--- src/rtl/rs_read_encoder.sv ---
// rs_read_encoder: serial systematic RS(15,11) encoder over GF(16), field poly x^4+x+1.
// Build macro RS_ERR_INJECT_EN adds inj_pos/inj_mask ports for single-symbol corruption.
module rs_read_encoder (
  input  logic       clk,
  input  logic       rst_n,
  input  logic [3:0] in_sym,
  input  logic       in_valid,
  output logic       in_ready,
  output logic [3:0] out_sym,
  output logic       out_valid,
  input  logic       out_ready,
  output logic       out_last
`ifdef RS_ERR_INJECT_EN
  ,
  input  logic [3:0] inj_pos,
  input  logic [3:0] inj_mask
`endif
);

  typedef enum logic {S_DATA, S_PARITY} state_t;

  state_t     r_state;
  logic [3:0] r_cnt;
  logic [3:0] r_par3, r_par2, r_par1, r_par0;
  logic [3:0] r_out_sym_p0;
  logic       r_vld_p0;
  logic       r_last_p0;

  logic       w_load;
  logic [3:0] w_fb;
  logic [3:0] w_err;

  // Constant GF(16) multiply; b is always a literal here, so this folds to XOR trees.
  function automatic logic [3:0] gf_mul(input logic [3:0] a, input logic [3:0] b);
    logic [3:0] acc;
    logic [3:0] sh;
    acc = 4'd0;
    sh  = a;
    for (int i = 0; i < 4; i++) begin
      if (b[i]) acc = acc ^ sh;
      sh = {sh[2:0], 1'b0} ^ (sh[3] ? 4'b0011 : 4'b0000);
    end
    return acc;
  endfunction

  assign w_load   = !r_vld_p0 || out_ready;
  assign in_ready = (r_state == S_DATA) && w_load;
  assign w_fb     = in_sym ^ r_par3;

`ifdef RS_ERR_INJECT_EN
  // cnt never exceeds 14, so inj_pos of 15 can never hit.
  assign w_err = (r_cnt == inj_pos) ? inj_mask : 4'd0;
`else
  assign w_err = 4'd0;
`endif

  assign out_sym   = r_out_sym_p0;
  assign out_valid = r_vld_p0;
  assign out_last  = r_last_p0;

  // Stage p0: output register, parity LFSR and frame sequencing
  always_ff @(posedge clk or negedge rst_n) begin
    if (!rst_n) begin
      r_state      <= S_DATA;
      r_cnt        <= 4'd0;
      r_par3       <= 4'd0;
      r_par2       <= 4'd0;
      r_par1       <= 4'd0;
      r_par0       <= 4'd0;
      r_out_sym_p0 <= 4'd0;
      r_vld_p0     <= 1'b0;
      r_last_p0    <= 1'b0;
    end else if (w_load) begin
      case (r_state)
        S_DATA: begin
          r_last_p0 <= 1'b0;
          if (in_valid) begin
            r_out_sym_p0 <= in_sym ^ w_err;
            r_vld_p0     <= 1'b1;
            r_par3       <= r_par2 ^ gf_mul(w_fb, 4'd15);
            r_par2       <= r_par1 ^ gf_mul(w_fb, 4'd3);
            r_par1       <= r_par0 ^ gf_mul(w_fb, 4'd1);
            r_par0       <= gf_mul(w_fb, 4'd12);
            if (r_cnt == 4'd10) begin
              r_cnt   <= 4'd11;
              r_state <= S_PARITY;
            end else begin
              r_cnt <= r_cnt + 4'd1;
            end
          end else begin
            r_vld_p0 <= 1'b0;
          end
        end
        S_PARITY: begin
          // Shifting zeros in leaves the parity register clear for the next frame.
          r_out_sym_p0 <= r_par3 ^ w_err;
          r_vld_p0     <= 1'b1;
          r_par3       <= r_par2;
          r_par2       <= r_par1;
          r_par1       <= r_par0;
          r_par0       <= 4'd0;
          if (r_cnt == 4'd14) begin
            r_last_p0 <= 1'b1;
            r_cnt     <= 4'd0;
            r_state   <= S_DATA;
          end else begin
            r_last_p0 <= 1'b0;
            r_cnt     <= r_cnt + 4'd1;
          end
        end
      endcase
    end
  end

endmodule
--- config.mk ---
export PLATFORM = asap7
export DESIGN_NAME = rs_read_encoder
export DESIGN_NICKNAME = d
export VERILOG_FILES = /design/src/rtl/rs_read_encoder.sv
export SDC_FILE = /design/constraint.sdc
export NUM_CORES = 1
export LEC_CHECK = 0
export ABC_CLOCK_PERIOD_IN_PS = 350
export BUFFER_PORTS_ARGS = -buffer_cell BUFx2_ASAP7_75t_R
export CAP_MARGIN = 20
export CORE_MARGIN = 1.2
export CORE_UTILIZATION = 40
export CORNER = WC
export DETAILED_ROUTE_END_ITERATION = 7
export GPL_ROUTABILITY_DRIVEN = 0
export GPL_TIMING_DRIVEN = 0
export HOLD_SLACK_MARGIN = 5.0
export SLEW_MARGIN = 40
export SYNTH_ARGS = -nofsm -noshare
export SYNTH_HDL_FRONTEND = slang
export SYNTH_SLANG_ARGS = --single-unit
--- constraint.sdc ---
# times in ps, capacitances in fF
create_clock -name clk -period 350 [get_ports clk]
set_input_delay 17.5 -clock clk [delete_from_list [all_inputs] [get_ports clk]]
set_output_delay 17.5 -clock clk [all_outputs]
set_load 3 [all_outputs]
== After elaboration in Yosys (flattened, before gate mapping) ==
Index checks and enable logic that the tools add are counted.

* Add/sub/neg operators: 1
* Equal/unequal tests: 3
* Mux-type cells: 25
* Bitwise operators: 12
* Reduce and logical (&&, ||, !) cells: 4

{| class="wikitable"
|+ Operators with widths
! operator !! number
|-
| $pmux 4 s2 || 6
|-
| $mux 4 || 8
|-
| $xor 4x4->4 || 8
|-
| $xor 4x2->4 || 3
|-
| $eq 4x4->1 const B || 2
|-
| $mux 2 || 3
|-
| $pmux 1 s2 || 3
|-
| $mux 1 || 5
|-
| $add 4x1->4 const B || 1
|-
| $ne 2x2->1 const B || 1
|-
| $reduce_and 2->1 || 1
|-
| $logic_and 1x1->1 || 1
|-
| $logic_not 1->1 || 1
|-
| $logic_or 1x1->1 || 1
|-
| $not 1->1 || 1
|}

* Flip-flop bits (word level): 27
* Input port bits: 8
* Output and inout bits: 7
* Logic and storage cells: 54

== Logic depth before layout (Yosys ltp) ==
Gate-level depths: netlist of run 1.

* Depth after elaboration: 11
* Depth in mapped cells: 6

== Worst setup path before layout of run 1 ==
Ideal clock, no wire load.

* Path type: register to register
* Start: reg r_par3[1]
* End: reg r_par0[3]
* Setup time: 34.2 ps
* Arrival: 346.7 ps
* Path slack: -30.9 ps
* Cell stages (with the launch flop): 6
* Buffers on the path: 0
* Cell sequence: DFFASRHQNx1 XNOR2x1 XNOR2x2 XOR2x2 AND3x1 AO21x2

* Word-level cells in the longest chain between the ends: 6

{| class="wikitable"
|+ RTL lines
! what !! line !! RTL
|-
| start: declaration || 24 || <nowiki>logic [3:0] r_par3, r_par2, r_par1, r_par0;</nowiki>
|-
| start signal: assignment || 80 || <nowiki>r_par3 <= r_par2 ^ gf_mul(w_fb, 4'd15);</nowiki>
|-
| start signal: assignment || 98 || <nowiki>r_par3 <= r_par2;</nowiki>
|-
| $xor 4x4->4 || 48 || <nowiki>assign w_fb = in_sym ^ r_par3;</nowiki>
|-
| $xor 4x2->4 (2 in a row) || 41 || <nowiki>sh = {sh[2:0], 1'b0} ^ (sh[3] ? 4'b0011 : 4'b0000);</nowiki>
|-
| $xor 4x4->4 || 40 || <nowiki>if (b[i]) acc = acc ^ sh;</nowiki>
|-
| $mux 4 || 77 || <nowiki>if (in_valid) begin</nowiki>
|-
| $pmux 4 s2 || 74 || <nowiki>case (r_state)</nowiki>
|-
| end signal: assignment || 83 || <nowiki>r_par0 <= gf_mul(w_fb, 4'd12);</nowiki>
|-
| end: declaration || 24 ||
|}

Every way passes these cells. The select of a mux whose other input is x is not followed.
A chain may end at the register's enable or synchronous reset.

== Worst setup path after layout of run 1 ==
* Start: reg r_par3[0]
* End: reg r_par3[3]

* Word-level cells in the longest chain between the ends: 8

{| class="wikitable"
|+ RTL lines
! what !! line
|-
| $xor 4x4->4 || 48
|-
| $xor 4x2->4 (3 in a row) || 41
|-
| $xor 4x4->4 || 40
|-
| $xor 4x4->4 || 80
|-
| $mux 4 || 77
|-
| $pmux 4 s2 || 74
|}

Every way passes these cells. The select of a mux whose other input is x is not followed.

==> results.yml, run 1 <==
outcome:
  status: "finished with violations"
  violations: "setup timing"
clocking:
  cts_max_level: 1
  cts_made_buffers: 3
  clkLatencyLatePin_ps: 77
  cts.path.max_buffers: 2
  clock_sinks: 27
  clkTransAtPathRegs_ps: 71
  cts_tree: "built"
  cts_root_buf: "BUFx2"
power:
  ir_worst_vdd_mv: 3.93
  p_per_area_nw_per_um2: 17100
  p_leak_nw: 289
  p_total_w: 0.000521
global_route:
  grt_overflow: 0
  grt_pass1_vias: 1566
  grt_usage: 0.0541
  grt_pass1_wl_um: 695
  grt_max_degree: 28
sta:
  fin_tns_setup_ps: -74.2
  skew_ps: 8.56
  period_share: 1.04
  max_freq_mhz: 2740
  maxSlewViolCount: 0
  tightest_slew_ps: 134
  worst_slack_ps: -15.6
  slew_headroom: 0.581
  rsz0062_at_grt: "true"
  finalHoldViolCount: 0
  timing.final.crit_period_ps: 366
  setup_viol: 9
logic_synthesis:
  ys_seq_area_frac: 0.445
  synth.avg_cell_area_um2: 0.151
  ys_ff_latch: 27
  synth.area.top_cells: "DFFASRHQNx1 (45%), XNOR2x2 (9.1%), AND2x2 (5.3%)"
  syn_area_um2: 23.0
  synth_cells: 152
  synth_area_leader_cell: "DFFASRHQNx1"
  synthDistinctLibCells: 25
  synth_top_area_frac: 0.445
  ys_warn_count: 1
routing:
  dr.pass1.iters: 2
  postRouteAntennaNets: 0
  detail_route.wl_per_cell_um: 1.53
  drc: 0
  drt-total-wl_um: 427
  vias: 1639
  vias_per_cell: 5.85
  drtIter0Drc: 30
floorplan:
  dieHeight_um: 9.98
  coreArea_um2: 54.7
  start_util: 0.420
  die_area_um2: 99.6
  std_cell_rows: 27
  io_pins: 15
  fp.dieW_um: 9.98
worst_hold_path:
  worst_hold_path_type: "input port to async pin"
layout:
  fin_util: 0.557
  multiInputGateArea_um2: 11.7
  fillCellCount: 306
  drive_gt1_frac: 0.434
  nets: 235
  seq_area_um2: 10.2
  instances_no_fill: 280
  syn2layout_area_growth_pct: 32.6
  num_antenna_cells: 0
worst_setup_path:
  crit_start: "r_par3[0]$_DFFE_PN0P_"
  reg2reg_from: "r_par3[0]$_DFFE_PN0P_"
  cp-end-kind: "register"
  crit_arrival_ps: 416
  setup.worst_path.class: "register to register"
  worstSetupStartpointType: "register"
  crit_required_ps: 401
  crit_fanout: 3
placement:
  hpwl_um: 280
  port_buffers: 14
  place_inst: 246
  dp_slack_ps: -44.1
run:
  max_cap_violations: 0
-- critical path, cell delays in order (launching register included) --
cell and delay, ps:
DFFASRHQNx1 111, XNOR2x1 45, XNOR2x2 66, BUFx6f 31
XNOR2x1 34, AND4x1 30, AOI221x1 21
-- state kept, by name, summed over array words and instances (netlist names) --
signal and flops:
r_cnt 4, r_par2 4, r_state 1, out_last 1, r_par1 4, r_par0 4, r_par3 4, out_sym 4
out_valid 1
-- cells in the mapped netlist, drive strengths merged --
| master | count |
|---|---|
| XOR2 | 4 |
| OR3 | 6 |
| AOI21 | 6 |
| BUF | 7 |
| TIEHI | 1 |
| INV | 15 |
| OA211 | 4 |
| AO21 | 13 |
| OA21 | 3 |
| OR4 | 1 |
| NOR2 | 9 |
| XNOR2 | 18 |
| OR2 | 2 |
| OAI21 | 8 |
| DFFASRHQN | 27 |
| AND3 | 3 |
| AND4 | 2 |
| AND2 | 14 |
| NAND2 | 6 |
| AOI221 | 2 |
| OAI22 | 1 |
-- cell usage in the layout (no fill, tap or decap) --
| cell | count |
|---|---|
| BUFx2 | 38 |
| DFFASRHQNx1 | 27 |
| TIEHIx1 | 27 |
| INVx1 | 14 |
| XNOR2x2 | 13 |
| AND2x2 | 11 |
| AO21x1 | 11 |
| NOR2x1 | 9 |
| BUFx6f | 8 |
| OAI21x1 | 8 |
| AOI21x1 | 6 |
| NAND2x1 | 6 |
| OR3x1 | 6 |
| BUFx3 | 6 |
| XNOR2x1 | 5 |
| XOR2x2 | 4 |
| OA211x2 | 4 |
| OA21x2 | 3 |
| AND3x1 | 3 |
| AND2x4 | 3 |
| BUFx12f | 2 |
| OR2x2 | 2 |
| AO21x2 | 2 |
| AND4x1 | 2 |
| AOI221x1 | 2 |
| INVx3 | 1 |
| BUFx4f | 1 |
| OAI22x1 | 1 |
| OR4x1 | 1 |
-- per-stage QoR --
| stage | hold WS, ps | area [um2] |
|---|---|---|
| 6_report | 5.50 | 30.5 |
| 3_3_place_gp | 60.6 | 26.7 |
| 3_5_place_dp | 62.6 | 26.7 |
| 4_1_cts | 8.35 | 29.7 |
| 2_1_floorplan | -10.7 | 24.1 |
| 5_1_grt | 7.66 | 30.5 |
-- metal layers --
metal  vias to the layer above  wire (um)  GRT usage
M6                           0          0          0
M5                           0         12     0.0178
M1                         605          -          -
M4                          12         31     0.0110
M2                         927        163      0.118
M7                           -          0          0
M3                          95        219      0.115
-- cell type report --
| type | count | share of cell area |
|---|---|---|
| timing repair buffer | 44 | 0.118 |
| tie | 27 | 0.0387 |
| clock buffer | 4 | 0.00956 |
| tap | 54 | 0.0516 |
| sequential | 27 | 0.336 |
| inverter | 15 | 0.0225 |
| buffer | 7 | 0.0402 |
| multi-input combinational | 102 | 0.384 |
-- final timing paths --
check,to,slack [ps],cells past startpoint
hold / removal,out_sym[3]$_DFFE_PN0P_,5,4
setup reg to reg,r_par3[3]$_DFFE_PN0P_,-16,6
setup / recovery,r_par3[3]$_DFFE_PN0P_,-16,6
max in group asynchronous,r_par0[0]$_DFFE_PN0P_,295,4
hold reg to reg,out_sym[3]$_DFFE_PN0P_,81,1
min in group clk,r_state$_DFFE_PN0P_,11,5
-- power by group --
part	leakage, nW	internal [W]	switching (W)
Combinational	221	0.000200	0.000145
Sequential	64.0	0.000118	0.0000271
Clock	3.77	0.00000912	0.0000212
-- logic make-up (layout without fill, tap and decap cells) --
logic type,after synthesis,in the layout,synth area share
AND/OR/NAND/NOR,43,43,0.166
AO/OA/AOI/OAI,37,37,0.179
flip-flops,27,27,0.445
XOR/XNOR,22,22,0.157
buffers and inverters,22,70,0.0520
other,1,27,0.00190
-- what timing repair did --
action                                  in CTS  in global routing
hold endpoints to repair                    34                 27
cloned                                       0                  2
gates resized for setup                     23                 12
endpoints found under the setup margin      23                 21
setup buffers                               14                  3
pin swaps                                   17                 11
hold buffers                                10                  1
Power figures use the tool's default switching activity.
==> run 2: changes to the inputs <==
--- a/config.mk
+++ b/config.mk
@@ -15,6 +15,7 @@
 export GPL_ROUTABILITY_DRIVEN = 0
 export GPL_TIMING_DRIVEN = 0
 export HOLD_SLACK_MARGIN = 5.0
+export PLACE_DENSITY_LB_ADDON = 0.3
 export SLEW_MARGIN = 40
 export SYNTH_ARGS = -nofsm -noshare
 export SYNTH_HDL_FRONTEND = slang
==> run 2 against run 1 <==
Net effect:
- the flow still finishes with violations (setup timing)
- clock skew shrank 1.4 ps
- critical path type unchanged
- critical path depth shrank 1
- first-iteration DRC count shrank 23%
- die area is the same
- worst hold slack gained 1.7 ps
- design area shrank 0.24%
- sequential cell count is the same
- final cell count shrank 0.36%
==> results.yml, run 2 (synthesis gave the netlist of run 1 again) <==
floorplan:
  std_cell_rows: 27
  io_pins: 15
  start_util: 0.420
  die_area_um2: 99.6
  dieHeight_um: 9.98
  fp.dieW_um: 9.98
  coreArea_um2: 54.7
run:
  max_cap_violations: 0
global_route:
  grt_pass1_wl_um: 657
  grt_overflow: 0
  grt_pass1_vias: 1489
  grt_usage: 0.0499
  grt_max_degree: 28
layout:
  drive_gt1_frac: 0.431
  num_antenna_cells: 0
  syn2layout_area_growth_pct: 32.3
  fin_util: 0.556
  final_common_cell: "BUFx2"
  postLayoutCellArea_um2: 30.4
  nets: 234
  instances_no_fill: 279
  layout_common_cells: "BUFx2 (38), DFFASRHQNx1 (27), TIEHIx1 (27)"
worst_setup_path:
  crit_required_ps: 402
  cp-end-kind: "register"
  slowest_delay_ps: 111
  setup.worst_path.class: "register to register"
  path_buf_inv: 0
  crit_arrival_ps: 420
  cp.depth: 5
  cpLargestDelayFamily: "XOR/XNOR gates"
  worstSetupStartpointType: "register"
  reg2reg_depth: 5
  crit_chain: "XNOR2x1 -> XNOR2x2 -> XOR2x2 -> AND3x1 -> AO21x2"
  crit_fanout: 3
  cpMaxStageDelayCell: "DFFASRHQNx1"
sta:
  maxSlewViolCount: 0
  slew_headroom: 0.597
  finalHoldViolCount: 0
  timing.final.crit_period_ps: 368
  period_share: 1.05
  fin_tns_setup_ps: -78.2
  skew_ps: 7.14
  tightest_slew_ps: 129
  worst_slack_ps: -18.0
  setup_viol: 8
  rsz0062_at_grt: "true"
  max_freq_mhz: 2720
placement:
  place_inst: 246
  post_dp_cell_area_um2: 26.7
  port_buffers: 14
  hpwl_um: 269
routing:
  vias: 1555
  dr.pass1.iters: 4
  drtIter0Drc: 23
  drc: 0
  vias_per_cell: 5.57
  drt-total-wl_um: 382
  postRouteAntennaNets: 0
  detail_route.wl_per_cell_um: 1.37
clocking:
  cts_made_buffers: 3
  cts.path.max_buffers: 2
  cts_tree: "built"
  cts_max_level: 1
  cts_root_buf: "BUFx2"
  clkLatencyLatePin_ps: 75
  clock_sinks: 27
  clkTransAtPathRegs_ps: 69
power:
  ir_worst_vdd_mv: 3.43
  p_per_area_nw_per_um2: 17000
  p_leak_nw: 288
  p_total_w: 0.000518
outcome:
  status: "finished with violations"
  violations: "setup timing"
worst_hold_path:
  worst_hold_path_type: "input port to async pin"
-- run 2: changes by cell type in the layout (fill, tap and decap cells not counted) --
cell	change
BUFx6f	-1
INVx3	-1
BUFx3	-2
BUFx4f	+2
INVx4	+1
-- run 2: timing repair --
| item | in CTS | in global routing |
|---|---|---|
| resized for setup | 25 | 7 |
| gates cloned | 0 | 1 |
| setup buffers | 15 | 2 |
| hold endpoints to repair | 34 | 27 |
| endpoints found under the setup margin | 24 | 21 |
| hold buffers | 10 | 1 |
| pin swaps | 14 | 14 |
-- run 2: cell type report --
type / count / area (um2)
inverter: 15 / 0.700
timing repair buffer: 43 / 3.53
multi-input combinational: 102 / 11.7
tie: 27 / 1.18
tap: 54 / 1.57
fill: 300 / 24.3
clock buffer: 4 / 0.292
buffer: 7 / 1.20
sequential: 27 / 10.2
-- run 2: path summary, 6_finish.rpt --
check                                  startpoint                      to  slack (ps)
max in group asynchronous                   rst_n   r_par2[0]$_DFFE_PN0P_         297
hold reg to reg            out_sym[3]$_DFFE_PN0P_  out_sym[3]$_DFFE_PN0P_          80
setup / recovery            r_par3[0]$_DFFE_PN0P_   r_par0[3]$_DFFE_PN0P_         -18
setup reg to reg            r_par3[0]$_DFFE_PN0P_   r_par0[3]$_DFFE_PN0P_         -18
hold / removal                              rst_n    r_cnt[0]$_DFFE_PN0P_           7
min in group clk                         in_valid     r_state$_DFFE_PN0P_          11
-- run 2: per-stage QoR --
step	worst slack [ps]	hold WS (ps)
after floorplan	-25.2	-10.7
after global placement	-47.4	61.3
after detailed placement	-44.6	62.0
after CTS	-18.1	8.54
after global routing	-26.2	11.4
final	-18.0	7.22
-- run 2: tightest hold or removal path, stage by stage --
cell   delay (ps)
BUFx2          19
BUFx2          23
BUFx2          23
BUFx3          62
-- run 2: report_power, final --
| group | switching, W | internal, W |
|---|---|---|
| registers | 0.0000269 | 0.000118 |
| clock network | 0.0000209 | 0.00000911 |
| logic | 0.000143 | 0.000200 |
-- run 2: layer usage --
| layer | part of all wire | track usage | wire length (um) |
|---|---|---|---|
| M6 | 0 | 0 | 0 |
| M2 | 0.42 | 0.119 | 159 |
| M4 | 0.065 | 0.0106 | 25 |
| M5 | 0.031 | 0.0161 | 12 |
| M7 | 0 | 0 | 0 |
| M3 | 0.48 | 0.0972 | 185 |
==> run 3: changes to the inputs <==
--- a/config.mk
+++ b/config.mk
@@ -20,3 +20,4 @@
 export SYNTH_ARGS = -nofsm -noshare
 export SYNTH_HDL_FRONTEND = slang
 export SYNTH_SLANG_ARGS = --single-unit
+export TNS_END_PERCENT = 10
==> run 3 against run 2 <==
Net effect:
- combinational power fell by 7.0%
- largest power group unchanged
- die area unchanged
- register-to-register slack worse by 2 ps
- critical endpoint unchanged
- count of clock-buffer cells in the layout stayed put
- clock skew increased by 1.7 ps
- the flow still finishes with violations (setup timing)
==> results.yml, run 3 (synthesis gave the netlist of run 1 again) <==
placement:
  post_dp_cell_area_um2: 26.7
  port_buffers: 14
  hpwl_um: 274
sta:
  rsz0062_at_grt: "true"
  setup_viol: 12
  finalHoldViolCount: 0
  worst_slack_ps: -19.9
  period_share: 1.06
  max_freq_mhz: 2700
  slew_headroom: 0.717
  skew_ps: 8.85
  tightest_slew_ps: 90.5
  timing.final.crit_period_ps: 370
  maxSlewViolCount: 0
clocking:
  clkLatencyLatePin_ps: 77
  cts_max_level: 1
  cts_root_buf: "BUFx2"
  cts_tree: "built"
  clkTransAtPathRegs_ps: 72
  cts_made_buffers: 3
  cts.path.max_buffers: 2
  clock_sinks: 27
power:
  p_per_area_nw_per_um2: 16700
  ir_worst_vdd_mv: 4.59
  p_total_w: 0.000495
  p_leak_nw: 274
layout:
  drive_gt1_frac: 0.418
  num_antenna_cells: 0
  final_common_cell: "BUFx2"
  postLayoutCellArea_um2: 29.7
  nets: 229
  fillCellCount: 289
  layout_common_cells: "BUFx2 (38), DFFASRHQNx1 (27), TIEHIx1 (27)"
  syn2layout_area_growth_pct: 29.2
routing:
  postRouteAntennaNets: 0
  drt-total-wl_um: 391
  drc: 0
  drtIter0Drc: 28
  vias_per_cell: 5.57
  dr.pass1.iters: 2
  vias: 1525
  detail_route.wl_per_cell_um: 1.43
worst_hold_path:
  worst_hold_path_type: "input port to async pin"
outcome:
  status: "finished with violations"
  violations: "setup timing"
floorplan:
  fp.dieW_um: 9.98
  std_cell_rows: 27
  die_area_um2: 99.6
  start_util: 0.420
  io_pins: 15
  dieHeight_um: 9.98
  coreArea_um2: 54.7
worst_setup_path:
  setup.worst_path.class: "register to register"
  cp-end-kind: "register"
  crit_arrival_ps: 424
  crit_required_ps: 404
  worstSetupStartpointType: "register"
  crit_fanout: 4
global_route:
  grt_pass1_wl_um: 642
  grt_usage: 0.0504
  grt_pass1_vias: 1423
  grt_max_degree: 28
  grt_overflow: 0
run:
  max_cap_violations: 0
-- run 3: cell types whose count changed in the layout (fill, tap and decap cells not counted), sizes merged --
cell  before  now
BUF       54   49
-- run 3: final timing paths --
kind | from | end | slack [ps] | cells past startpoint
max | r_par3[1]$_DFFE_PN0P_ | r_par0[3]$_DFFE_PN0P_ | -20 | 5
min | rst_n | r_cnt[0]$_DFFE_PN0P_ | 7 | 5
max reg2reg | r_par3[1]$_DFFE_PN0P_ | r_par0[3]$_DFFE_PN0P_ | -20 | 5
min reg2reg | out_sym[2]$_DFFE_PN0P_ | out_sym[2]$_DFFE_PN0P_ | 81 | 1
max in group asynchronous | rst_n | r_par0[2]$_DFFE_PN0P_ | 266 | 6
min in group clk | in_valid | r_state$_DFFE_PN0P_ | 8 | 5
-- run 3: layout make-up --
type | count | area [um2] | share of cell area
buffer | 7 | 1.14 | 0.0383
tie | 27 | 1.18 | 0.0398
tap | 54 | 1.57 | 0.0530
sequential | 27 | 10.2 | 0.345
multi-input combinational | 102 | 11.6 | 0.390
inverter | 15 | 0.685 | 0.0231
timing repair buffer | 38 | 3.00 | 0.101
clock buffer | 4 | 0.292 | 0.00982
-- run 3: layer usage --
layer,vias to the layer above,track usage,routed length (um)
M6,0,0,0
M7,-,0,0
M1,594,-,-
M2,860,0.112,160
M4,12,0.0127,22
M5,0,0.0144,11
M3,59,0.104,197
-- run 3: what timing repair did --
| item | 4_1_cts | 5_1_grt |
|---|---|---|
| pin swaps | 11 | 5 |
| gates resized for setup | 17 | 6 |
| setup buffers | 7 | 3 |
| endpoints found under the hold margin | 34 | 23 |
| endpoints found under the setup margin | 23 | 22 |
| hold buffers | 10 | 2 |
| gates cloned | 0 | 0 |
-- run 3: power by group --
| part | internal (W) | switching [W] | leakage [nW] |
|---|---|---|---|
| Sequential | 0.000118 | 0.0000278 | 64.0 |
| Combinational | 0.000182 | 0.000136 | 206 |
| Clock | 0.00000911 | 0.0000212 | 3.77 |
| Total | 0.000309 | 0.000185 | 274 |
-- run 3: critical path: stages (launching register included) --
cell	delay (ps)
DFFASRHQNx1	110
XNOR2x1	45
XNOR2x2	71
XOR2x2	59
AND3x1	38
AO21x2	26
-- run 3: metrics by stage --
step | setup TNS, ps | util | hold WS (ps) | std cells | setup WS, ps
after floorplan | -61.0 | - | -10.7 | 178 | -25.2
after global placement | -519 | 0.488 | 60.7 | 246 | -45.7
after detailed placement | -525 | 0.488 | 60.2 | 246 | -45.5
after CTS | -162 | 0.526 | 7.44 | 267 | -26.9
after global routing | -292 | 0.543 | 6.66 | 274 | -29.5
final | -142 | 0.543 | 7.22 | 274 | -19.9
